[config.mk]
export PLATFORM = ihp-sg13g2
export DESIGN_NAME = addsub_serial
export DESIGN_NICKNAME = d
export VERILOG_FILES = /design/src/rtl/addsub_serial.sv
export SDC_FILE = /design/constraint.sdc
export NUM_CORES = 1
export LEC_CHECK = 0
export BUFFER_PORTS_ARGS = -buffer_cell sg13g2_buf_2
export CAP_MARGIN = 15
export CORE_UTILIZATION = 51
export CTS_CLUSTER_DIAMETER = 30
export DETAILED_ROUTE_END_ITERATION = 16
export GPL_ROUTABILITY_DRIVEN = 0
export PLACE_DENSITY = 0.78
export SYNTH_ARGS = -nofsm -noshare
export SYNTH_HDL_FRONTEND = slang
export SYNTH_SLANG_ARGS = --single-unit
export TNS_END_PERCENT = 50
[constraint.sdc]
create_clock -name clk -period 3.05 [get_ports clk]
set_input_delay 0.61 -clock clk [delete_from_list [all_inputs] [get_ports clk]]
set_output_delay 0.61 -clock clk [all_outputs]
set_load 0.05 [all_outputs]
[src/rtl/addsub_serial.sv]
// Chunk-serial two's-complement adder/subtractor with signed overflow and carry-out.
// Optional saturation of Z on overflow when ADDSUB_SERIAL_SAT_EN is defined.
module addsub_serial #(
    parameter int WIDTH = 32,
    parameter int CHUNK = 8
) (
    input  logic             clk,
    input  logic             rst,
    input  logic             start,
    input  logic             sub,
    input  logic [WIDTH-1:0] X,
    input  logic [WIDTH-1:0] Y,
    output logic             ready,
    output logic             done,
    output logic [WIDTH-1:0] Z,
    output logic             overflow,
    output logic             carry_out
);

    localparam int NCHUNK = WIDTH / CHUNK;
    localparam int IDXW   = (NCHUNK > 1) ? $clog2(NCHUNK) : 1;

    typedef enum logic [1:0] {
        S_IDLE = 2'd0,
        S_RUN  = 2'd1,
        S_DONE = 2'd2
    } state_t;

    state_t            state_q, state_d;
    logic [WIDTH-1:0]  a_q, a_d;
    logic [WIDTH-1:0]  b_q, b_d;
    logic [WIDTH-1:0]  acc_q, acc_d;
    logic              carry_q, carry_d;
    logic [IDXW-1:0]   idx_q, idx_d;
    logic              a_msb_q, a_msb_d;
    logic              b_msb_q, b_msb_d;
    logic [WIDTH-1:0]  z_q, z_d;
    logic              ovf_q, ovf_d;
    logic              cout_q, cout_d;

    logic [CHUNK:0]    sum_s;
    logic [WIDTH-1:0]  raw_s;
    logic              last_s;
    logic              ovf_s;

`ifdef ADDSUB_SERIAL_SAT_EN
    function automatic logic [WIDTH-1:0] sat_value(input logic neg);
        return neg ? {1'b1, {(WIDTH-1){1'b0}}} : {1'b0, {(WIDTH-1){1'b1}}};
    endfunction
`endif

    // State register
    always_ff @(posedge clk or posedge rst) begin
        if (rst) begin
            state_q <= S_IDLE;
        end else begin
            state_q <= state_d;
        end
    end

    // Next-state logic
    always_comb begin
        state_d = state_q;
        case (state_q)
            S_IDLE: begin
                if (start) state_d = S_RUN;
                else       state_d = S_IDLE;
            end
            S_RUN: begin
                if (last_s) state_d = S_DONE;
                else        state_d = S_RUN;
            end
            S_DONE:  state_d = S_IDLE;
            default: state_d = S_IDLE;
        endcase
    end

    // Handshake outputs decoded from the state register
    always_comb begin
        ready = 1'b0;
        done  = 1'b0;
        case (state_q)
            S_IDLE:  ready = 1'b1;
            S_DONE:  done  = 1'b1;
            default: begin
                ready = 1'b0;
                done  = 1'b0;
            end
        endcase
    end

    // Chunk adder: operands shift right, results shift into the top of acc
    always_comb begin
        sum_s  = {1'b0, a_q[CHUNK-1:0]} + {1'b0, b_q[CHUNK-1:0]} + {{CHUNK{1'b0}}, carry_q};
        raw_s  = (acc_q >> CHUNK) | (WIDTH'(sum_s[CHUNK-1:0]) << (WIDTH - CHUNK));
        last_s = (idx_q == IDXW'(NCHUNK - 1));
        ovf_s  = (a_msb_q == b_msb_q) && (raw_s[WIDTH-1] != a_msb_q);
    end

    // Datapath next-state
    always_comb begin
        a_d     = a_q;
        b_d     = b_q;
        acc_d   = acc_q;
        carry_d = carry_q;
        idx_d   = idx_q;
        a_msb_d = a_msb_q;
        b_msb_d = b_msb_q;
        z_d     = z_q;
        ovf_d   = ovf_q;
        cout_d  = cout_q;
        case (state_q)
            S_IDLE: begin
                if (start) begin
                    a_d     = X;
                    b_d     = sub ? ~Y : Y;
                    a_msb_d = X[WIDTH-1];
                    b_msb_d = sub ? ~Y[WIDTH-1] : Y[WIDTH-1];
                    carry_d = sub;
                    acc_d   = {WIDTH{1'b0}};
                    idx_d   = {IDXW{1'b0}};
                end else begin
                    idx_d = idx_q;
                end
            end
            S_RUN: begin
                a_d     = a_q >> CHUNK;
                b_d     = b_q >> CHUNK;
                acc_d   = raw_s;
                carry_d = sum_s[CHUNK];
                if (last_s) begin
                    idx_d  = {IDXW{1'b0}};
                    ovf_d  = ovf_s;
                    cout_d = sum_s[CHUNK];
`ifdef ADDSUB_SERIAL_SAT_EN
                    z_d    = ovf_s ? sat_value(a_msb_q) : raw_s;
`else
                    z_d    = raw_s;
`endif
                end else begin
                    idx_d = idx_q + {{(IDXW-1){1'b0}}, 1'b1};
                end
            end
            default: begin
                idx_d = idx_q;
            end
        endcase
    end

    // Datapath registers; results are only visible once complete
    always_ff @(posedge clk or posedge rst) begin
        if (rst) begin
            a_q     <= {WIDTH{1'b0}};
            b_q     <= {WIDTH{1'b0}};
            acc_q   <= {WIDTH{1'b0}};
            carry_q <= 1'b0;
            idx_q   <= {IDXW{1'b0}};
            a_msb_q <= 1'b0;
            b_msb_q <= 1'b0;
            z_q     <= {WIDTH{1'b0}};
            ovf_q   <= 1'b0;
            cout_q  <= 1'b0;
        end else begin
            a_q     <= a_d;
            b_q     <= b_d;
            acc_q   <= acc_d;
            carry_q <= carry_d;
            idx_q   <= idx_d;
            a_msb_q <= a_msb_d;
            b_msb_q <= b_msb_d;
            z_q     <= z_d;
            ovf_q   <= ovf_d;
            cout_q  <= cout_d;
        end
    end

    assign Z         = z_q;
    assign overflow  = ovf_q;
    assign carry_out = cout_q;

endmodule

==> summary.md, run 1 <==
| Metric | Value |
|---|---|
| GRT overflow | `0` |
| IO buf count | `103` |
| Final Core Density | `between 60% and 70%` |
| Setup Buffers After CTS | `0` |
| Tightest Pin Transition | `around 0.45 ns` |
| Pwr Density | `around 580 nW/um^2` |
| Max Cap Viol | `0` |
| Clock latency on the worst-skew pair | `0.36 ns` |
| Nets@finish | `~860` |
| Failing checks | `max-fanout violations` |
| Pin count of the biggest net entering global routing | `17` |
| Top post-synthesis cells by area | `dfrbpq_1, o21ai_1, xnor2_1` |
| Crit path from | `state_q[1]` |
| Type of element capturing the critical path | `flip-flop` |
| Tot Pwr | `approximately 7.8 mW` |
| Fill cell count | `roughly 1000` |
| Synth unique cells | `26` |
| CTS clock-pin slew for the worst setup and hold paths | `~0.030 ns` |
| Dpl cell area | `12000 um^2` |
| Vias in the first global route | `5026` |
| Die Height | `181 um` |
| WL Metal4 | `approximately 480 um` |
| Chip Width | `roughly 180 um` |
| Initial antenna violation count | `0` |
| Relative slew margins | `between 80% and 90%` |
| RR Endpoint | `b_q[2]` |
| Post-cts resize count | `0` |
| Worst reg-to-reg setup slack | `~1.4 ns` |
| Max Clock Skew | `around 0.0047 ns` |
| Lkg Pwr | `around 560 nW` |
| Peak supply drop | `around 4.5 mV` |
| Max-fanout violation count | `1` |
| WL/cell | `approximately 26 um` |
| Die area | `~33000 um^2` |
| Maximum clock path buffer count | `3` |
| Final ANT Viol Nets | `0` |
| Max Slew Vio Count | `0` |
| Post-route minimum period | `approximately 1.7 ns` |
| Arr. time, crit path | `roughly 1.9 ns` |
| Unrepaired setup endpoints after global routing | `false` |
| DR iter-0 viols | `between 200 and 300` |
| WS Path Type | `reg -> reg` |
| Hold Buf Count CTS | `0` |
| Root buf cell | `buf_8` |
| Path type of the worst min-delay path | `reg -> reg` |
| Initial core utilization | `approximately 52%` |
| Core outline area | `20900 um^2` |
| Syn nets | `676` |
| DP Wirelength | `15300 um` |
| Post-Syn Instances | `between 600 and 700` |
| Pre-Repair DR Iteration Count | `4` |
| Critical Path Start Type | `flip-flop` |
| Yosys top cell area share | `approximately 58%` |
| Reg2reg start | `state_q[1]` |
| Final number of setup-violating endpoints | `0` |
| Setup TNS | `0 ns` |
| N_taps | `0` |
| Synth-to-layout area growth | `24.3%` |
| Via count | `around 4800` |
| Num CTS Buffers | `a little under 50` |
| Mapped Area | `~11000 um^2` |
| Inst Count DP | `between 700 and 800` |
| Post-route cell area | `approximately 14000 um^2` |
| YS warnings | `1` |
| CTS Sinks | `roughly 130` |
| Vias/cell | `around 6` |
| Antenna Cells | `0` |
| Reg2Reg Depth | `8` |
| Metal2 wire length | `approximately 11000 um` |
| Critical Path Fanout Max | `8` |
| Commonest non-fill, non-tap cell in the layout | `dfrbpq_1` |
| Final Routed Wirelength | `~20000 um` |
| WL Metal3 | `8650 um` |
| Synthesized area per cell | `~18 um^2` |
| CTS tree | `done` |
| CP required | `between 3 and 4 ns` |
| Row count | `38` |
| Fin crit share | `between 50% and 60%` |
| Final hold vios | `0` |
| Seq/Total Area, Yosys | `between 50% and 60%` |
| Flop and latch count out of synthesis | `between 100 and 150` |
| Post-route insts no fill | `~790` |
| I/O pin cnt | `104` |
| CP Capture Point | `b_q[2]` |
| Share of cells above drive strength 1 | `just under 20%` |
| Drt drc | `0` |
| Status | `finished with violations` |
| Leading cell types in the layout, fill and taps excluded | `dfrbpq_1, buf_2, nand2_1` |
| Overall global routing resource usage | `about 8.5%` |
| First-pass GRT wire length | `32800 um` |
| Fmax | `about 600 MHz` |
| Leading area contributor after synthesis | `dfrbpq_1` |
| H-tree depth | `5` |
[state kept, by name (all words and copies together), names as in the netlist]
signal     count
Z             32
idx_q          2
acc_q         24
b_msb_q        1
state_q        2
b_q           32
carry_q        1
overflow       1
a_q           32
carry_out      1
a_msb_q        1
[worst max-delay path, cell delays in order (launching register included)]
cell and delay (ns):
dfrbpq_1 0.22, nor2b_1 0.28, buf_1 0.22, buf_1 0.19, buf_1 0.21, buf_1 0.19, nor2_1 0.07, a21oi_1 0.11
o21ai_1 0.07
[cell families after synthesis]
| family | Yosys count | synth area share (%) |
|---|---|---|
| DFF | 129 | 58.0 |
| xor gates and xnor gates | 48 | 6.39 |
| and+or+nand+nor | 161 | 11.6 |
| buffers and inverters | 76 | 4.71 |
| muxes | 29 | 4.85 |
| AOI/OAI and AO/OA | 165 | 14.4 |
[area by class of cell]
class / instances / area (um^2) / area share [%]
Clock buffer: 49 / 1500 / 11.1
Clock inverter: 1 / 5.44 / 0.0402
Inverter: 34 / 185 / 1.37
Multi-Input combinational cell: 403 / 4060 / 30.0
Sequential cell: 129 / 6320 / 46.6
Timing Repair Buffer: 177 / 1470 / 10.9
[per-stage QoR]
| step | hold slack, ns | worst slack [ns] |
|---|---|---|
| 3_5_place_dp | 0.275 | 1.06 |
| 6_report | 0.281 | 1.38 |
| 2_1_floorplan | 0.262 | 0.0265 |
| 3_3_place_gp | 0.270 | 1.13 |
| 4_1_cts | 0.283 | 1.37 |
| 5_1_grt | 0.294 | 1.22 |
[cell usage after synthesis (all sizes together)]
cell type and number:
nor4 1, a21oi 55, a21o 2, mux2 29
buf 42, a22oi 33, xor2 4, nand2 82
o21ai 74, and2 25, inv 34, or3 1
nor2 36, nor2b 2, a221oi 1, nand2b 4
nand3 2, xnor2 44, nor3 3, dfrbpq 129
or2 5
[where the power goes]
group / switching (mW) / internal [mW] / total [mW]
combinational: 1.27 / 0.777 / 2.05
sequential: 0.313 / 3.30 / 3.61
clock: 0.622 / 1.55 / 2.17
[layer usage]
metal,up-vias,global-route usage (%),part of all wire [%]
Metal2,2170,22.1,55
Metal3,105,12.9,42
Metal4,4,0.0954,2.3
Metal5,-,0,0.034
Metal1,2514,-,-
[how the worst min path moves through the flow]
stage                     depth (start not counted)  slack, ns       to     from
after floorplan                                   2       0.26  a_q[11]  a_q[11]
after global placement                            2       0.27   a_q[9]   a_q[9]
after detailed placement                          2       0.28   a_q[9]   a_q[9]
after CTS                                         2       0.28   a_q[9]   a_q[9]
after global routing                              2       0.29   a_q[9]   a_q[9]
final                                             2       0.28   a_q[9]   a_q[9]
(Power assumes the default switching activity.)
==> run 2: changes to the inputs <==
Settings changed: CORE_UTILIZATION 51 to 56, PLACE_DENSITY 0.78 to 0.81.
Clock period 3.05 ns to 1.7 ns, I/O delays scaled along.
==> run 2 against run 1 <==
Against the previous run: the flow still finishes with violations (max-fanout violations); non-clock buffer count up 16; highest routed layer is now Metal4; cell count increased by 2.0%; global-route usage up 1.2 points.
==> summary.md, run 2 (synthesized netlist as in run 1, its figures left out) <==
| Metric | Value |
|---|---|
| CTS Sinks | `129 (unchanged)` |
| Via count | `4922 (+2.7%)` |
| DP Wirelength | `15700 um (+2.5%)` |
| Relative slew margins | `88.6% (+6.3 points)` |
| Critical Path Start Type | `flip-flop` |
| Die Height | `174 um (-3.7%)` |
| Pin count of the biggest net entering global routing | `17 (unchanged)` |
| DR iter-0 viols | `264 (+1.1%)` |
| N_taps | `0 (unchanged)` |
| I/O pin cnt | `104 (unchanged)` |
| CTS tree | `done` |
| Lkg Pwr | `442 nW (-21%)` |
| Post-cts resize count | `0 (unchanged)` |
| Initial core utilization | `57.5% (+5.4 points)` |
| Num CTS Buffers | `49 (unchanged)` |
| Arr. time, crit path | `1.75 ns (-0.16 ns)` |
| Chip Width | `174 um (-3.7%)` |
| Max-fanout violation count | `1 (unchanged)` |
| Nets@finish | `878 (+1.9%)` |
| Tightest Pin Transition | `0.287 ns (-0.159 ns)` |
| Leading cell types in the layout, fill and taps excluded | `dfrbpq_1, buf_2, buf_1` |
| Status | `finished with violations` |
| Final hold vios | `0 (unchanged)` |
| Path type of the worst min-delay path | `in -> reg` |
| Drt drc | `0 (unchanged)` |
| Dpl cell area | `12200 um^2 (+1.0%)` |
| Setup TNS | `0 ns (unchanged)` |
| CP required | `1.93 ns (-1.36 ns)` |
| Clock latency on the worst-skew pair | `0.37 ns (about the same)` |
| Row count | `36 (-5.3%)` |
| Peak supply drop | `16.4 mV (+260%)` |
| Core outline area | `18900 um^2 (-9.3%)` |
| Vias/cell | `6.08 (+0.66%)` |
| Share of cells above drive strength 1 | `19.8% (+0.11 points)` |
| Synth-to-layout area growth | `25.5%` |
| H-tree depth | `5 (unchanged)` |
| WS Path Type | `reg -> reg` |
| Pwr Density | `1030 nW/um^2 (+79%)` |
| Commonest non-fill, non-tap cell in the layout | `dfrbpq_1` |
| Hold Buf Count CTS | `0 (unchanged)` |
| Overall global routing resource usage | `9.72% (+1.2 points)` |
| Fmax | `658 MHz (+10%)` |
| Initial antenna violation count | `0 (unchanged)` |
| Final ANT Viol Nets | `0 (unchanged)` |
| GRT overflow | `0 (unchanged)` |
| Max Clock Skew | `0.0123 ns (+0.00763 ns)` |
| Final number of setup-violating endpoints | `0 (unchanged)` |
| Post-route minimum period | `1.52 ns (-0.155 ns)` |
| Maximum clock path buffer count | `3 (unchanged)` |
| Post-route cell area | `13700 um^2 (+0.91%)` |
| Root buf cell | `buf_8` |
| Failing checks | `max-fanout violations` |
| Critical Path Fanout Max | `6 (-2)` |
| WL/cell | `26.4 um (+2.3%)` |
| Vias in the first global route | `5181 (+3.1%)` |
| First-pass GRT wire length | `34300 um (+4.6%)` |
| Fin crit share | `89.3% (+34 points)` |
| IO buf count | `103 (unchanged)` |
| Final Routed Wirelength | `21300 um (+4.4%)` |
| Antenna Cells | `0 (unchanged)` |
| Setup Buffers After CTS | `0 (unchanged)` |
| Unrepaired setup endpoints after global routing | `false` |
| Pre-Repair DR Iteration Count | `4 (unchanged)` |
| Max Cap Viol | `0 (unchanged)` |
| Die area | `30400 um^2 (-7.2%)` |
| Max Slew Vio Count | `0 (unchanged)` |
| Type of element capturing the critical path | `flip-flop` |
| CTS clock-pin slew for the worst setup and hold paths | `0.03 ns (about the same)` |
run 2: critical path: stages, from the launching register on:
cell and delay [ns]:
dfrbpq_1 0.24, a21oi_2 0.09, o21ai_1 0.18, a221oi_1 0.14, nor4_2 0.24, xnor2_1 0.21, mux2_1 0.20, o21ai_1 0.07
run 2: power breakdown:
part	switching (mW)	total [mW]	internal [mW]
clock	1.11	3.90	2.78
sequential	0.559	6.48	5.92
combinational	2.34	3.76	1.42
total	4.01	14.1	10.1
run 2: area by class of cell:
cell class | count | area, um^2
repair buffers | 193 | 1590
fillers | 808 | 5270
flip-flops and latches | 129 | 6320
inverters | 34 | 187
clock buffers | 49 | 1500
clock inverters | 1 | 5.44
multi-input cells | 403 | 4060
run 2: final timing paths:
kind                          from  slack [ns]       end  cells past startpoint
setup / recovery            a_q[0]        0.18  overflow                      7
hold / removal               X[29]        0.16   a_q[29]                      3
setup reg to reg            a_q[0]        0.18  overflow                      7
hold reg to reg            a_q[15]        0.28   a_q[15]                      2
max in group asynchronous      rst        0.94     Z[31]                      4
min in group asynchronous      rst        0.38      Z[2]                      3
run 2: through the flow:
step / setup WS, ns / power, mW / util (%) / cells / hold WS (ns)
floorplan: 0.0231 / 9.07 / - / 608 / 0.262
finish: 0.181 / 14.1 / 72.2 / 809 / 0.156
global placement: 0.313 / 10.0 / 64.2 / 759 / 0.270
CTS: 0.197 / 14.2 / 72.2 / 809 / 0.136
global route: 0.0726 / 14.8 / 72.2 / 809 / 0.137
detailed placement: 0.203 / 10.2 / 64.2 / 759 / 0.277
run 2: metal layers:
layer | vias up | global-route usage, % | wire length, um
Metal5 | - | 0 | 0
Metal4 | 0 | 0 | 650
Metal3 | 105 | 13.9 | 8690
Metal2 | 2254 | 26.5 | 12000
Metal1 | 2563 | - | -
==> run 3: changes to the inputs <==
Settings changed: BUFFER_PORTS_ARGS -buffer_cell sg13g2_buf_2 to not set, CORE_UTILIZATION 56 to 62, DONT_BUFFER_PORTS set to 1, PLACE_DENSITY 0.81 to 0.82.
==> run 3 against run 2 <==
Against the previous run: the run still ends with max-fanout violations unresolved; utilization is 1.0 points lower; register-to-register slack barely moved; sequential share of layout area grew 6.1 points.
==> summary.md, run 3 (synthesized netlist as in run 1, its figures left out) <==
| Metric | Value |
|---|---|
| First-pass GRT wire length | `31500 um (-8.3%)` |
| Die area | `28100 um^2 (-7.8%)` |
| Final hold vios | `0 (unchanged)` |
| Crit-path cells | `a21oi_2 -> o21ai_1 -> a221oi_1 -> nor4_2 -> xnor2_1 -> mux2_1 -> o21ai_1` |
| Tightest Pin Transition | `0.451 ns (+0.164 ns)` |
| Post-route minimum period | `1.53 ns (+0.0108 ns)` |
| Largest incremental delay on the critical path | `0.25 ns (about the same)` |
| Die Height | `168 um (-4.0%)` |
| CTS clock-pin slew for the worst setup and hold paths | `0.04 ns (about the same)` |
| Final Routed Wirelength | `19600 um (-8.0%)` |
| Vias/cell | `6.46 (+6.2%)` |
| Crit path top cell by count | `o21ai_1` |
| Critical Path Fanout Max | `6 (unchanged)` |
| Worst reg-to-reg setup slack | `0.17 ns (about the same)` |
| Max Cap Viol | `0 (unchanged)` |
| Slowest stage cell on the critical path | `dfrbpq_1` |
| Tot Pwr | `12.2 mW (-14%)` |
| Final ANT Viol Nets | `0 (unchanged)` |
| Initial core utilization | `64.2% (+6.7 points)` |
| Pwr Density | `1010 nW/um^2 (-2.4%)` |
| RR Endpoint | `overflow` |
| Path type of the worst min-delay path | `in -> reg` |
| WL Metal4 | `540 um (-17%)` |
| Leading cell types in the layout, fill and taps excluded | `dfrbpq_1, nand2_1, buf_1` |
| WL Metal3 | `8100 um (-6.8%)` |
| CP required | `1.99 ns (+0.06 ns)` |
| Antenna Cells | `0 (unchanged)` |
| Status | `finished with violations` |
| CTS Sinks | `129 (unchanged)` |
| I/O pin cnt | `104 (unchanged)` |
| Setup TNS | `0 ns (unchanged)` |
| Worst Min Path Start | `X[26]` |
| Pre-Repair DR Iteration Count | `4 (unchanged)` |
| Lkg Pwr | `383 nW (-13%)` |
| Commonest non-fill, non-tap cell in the layout | `dfrbpq_1` |
| Maximum clock path buffer count | `3 (unchanged)` |
| DP Wirelength | `14600 um (-6.8%)` |
| Pin count of the biggest net entering global routing | `34 (+17)` |
| CP bufs+invs | `0 (unchanged)` |
| Fill cell count | `737 (-8.8%)` |
| Vias in the first global route | `4692 (-9.4%)` |
| DR iter-0 viols | `234 (-11%)` |
| WL/cell | `28.1 um (+6.4%)` |
| Max Clock Skew | `0.0101 ns (-0.00217 ns)` |
| Type of element capturing the critical path | `flip-flop` |
| Synth-to-layout area growth | `10.8%` |
| WS Path Type | `reg -> reg` |
| Peak supply drop | `8.90 mV (-46%)` |
| Nets@finish | `769 (-12%)` |
| Reg2reg start | `a_q[0]` |
| Metal2 wire length | `11000 um (-8.5%)` |
| Final number of setup-violating endpoints | `0 (unchanged)` |
| Max-fanout violation count | `1 (unchanged)` |
| IO buf count | `0 (-100%)` |
| Max Slew Vio Count | `0 (unchanged)` |
| Hold Path Cell Cnt | `2 (-1)` |
| Drt drc | `0 (unchanged)` |
| Via count | `4521 (-8.1%)` |
| Reg2Reg Depth | `7 (unchanged)` |
| H-tree depth | `5 (unchanged)` |
| Row count | `34 (-5.6%)` |
| Share of cells above drive strength 1 | `8.43% (-11 points)` |
| Fmax | `654 MHz (-0.71%)` |
| Num CTS Buffers | `49 (unchanged)` |
| Clock latency on the worst-skew pair | `0.42 ns (+0.05 ns)` |
| Unrepaired setup endpoints after global routing | `false` |
| Critical Path Start Type | `flip-flop` |
| Root buf cell | `buf_4` |
| Chip Width | `168 um (-4.0%)` |
| Overall global routing resource usage | `9.74% (+0.023 points)` |
| Relative slew margins | `82.0% (-6.6 points)` |
| Fin crit share | `90.0% (+0.64 points)` |
| Arr. time, crit path | `1.82 ns (+0.07 ns)` |
| Multi-input gate area in the final layout | `4060 um^2 (unchanged)` |
| Crit path max-delay family | `compound AO/OA/AOI/OAI gates` |
| Initial antenna violation count | `0 (unchanged)` |
| Failing checks | `max-fanout violations` |
| Hold Path Sink | `a_q[26]` |
| Post-route insts no fill | `700 (-13%)` |
| Register area | `6320 um^2 (unchanged)` |
| Hold WS | `0.0306 ns (-0.125 ns)` |
| Inst Count DP | `649 (-14%)` |
| GRT overflow | `0 (unchanged)` |
| Core outline area | `17000 um^2 (-10%)` |
| Setup Buffers After CTS | `0 (unchanged)` |
| N_taps | `0 (unchanged)` |
| CTS tree | `done` |
## run 3: cell count changes in the layout (fill, tap and decap cells not counted), sizes merged
| cell | change |
|---|---|
| dlygate4sd3 | +1 |
| buf | -110 |
## run 3: routing by layer
metal	share of wire, %	GRT usage (%)
Metal5	0.061	0
Metal2	56	26.2
Metal3	41	14.2
Metal4	2.7	0.0650
## run 3: area by class of cell
class                   count  share of cell area [%]
clock buffers              49                    7.09
multi-input cells         403                    33.7
repair buffers             84                    5.32
clock inverters             1                  0.0451
inverters                  34                    1.55
flip-flops and latches    129                    52.3
## run 3: metrics by stage
| step | worst slack, ns | utilization, % | cell area [um^2] |
|---|---|---|---|
| 3_3_place_gp | 0.302 | 66.0 | 11200 |
| 4_1_cts | 0.202 | 71.1 | 12100 |
| 5_1_grt | 0.0708 | 71.2 | 12100 |
| 2_1_floorplan | 0.0231 | - | 10900 |
| 3_5_place_dp | 0.208 | 66.0 | 11200 |
| 6_report | 0.170 | 71.2 | 12100 |
## run 3: worst reg2reg max path, stage by stage (launching register included)
cell	delay [ns]
dfrbpq_1	0.25
a21oi_2	0.09
o21ai_1	0.17
a221oi_1	0.14
nor4_2	0.25
xnor2_1	0.22
mux2_1	0.21
o21ai_1	0.08
## run 3: worst max-delay path by stage
stage | end | depth (start not counted) | slack [ns] | from
2_1_floorplan | Z[0] | 1 | 0.02 | rst
3_3_place_gp | overflow | 7 | 0.30 | a_q[0]
3_5_place_dp | overflow | 7 | 0.21 | a_q[0]
4_1_cts | overflow | 7 | 0.20 | a_q[0]
5_1_grt | overflow | 7 | 0.07 | a_q[0]
6_report | overflow | 7 | 0.17 | a_q[0]
## run 3: report_power, final
part	switching, mW	internal, mW
sequential	1.13	5.91
clock	0.884	1.40
combinational	1.66	1.20
## run 3: timing repair
item	CTS	global route
endpoints found under the hold margin	0	1
gates resized for setup	0	0
hold buffers	0	1
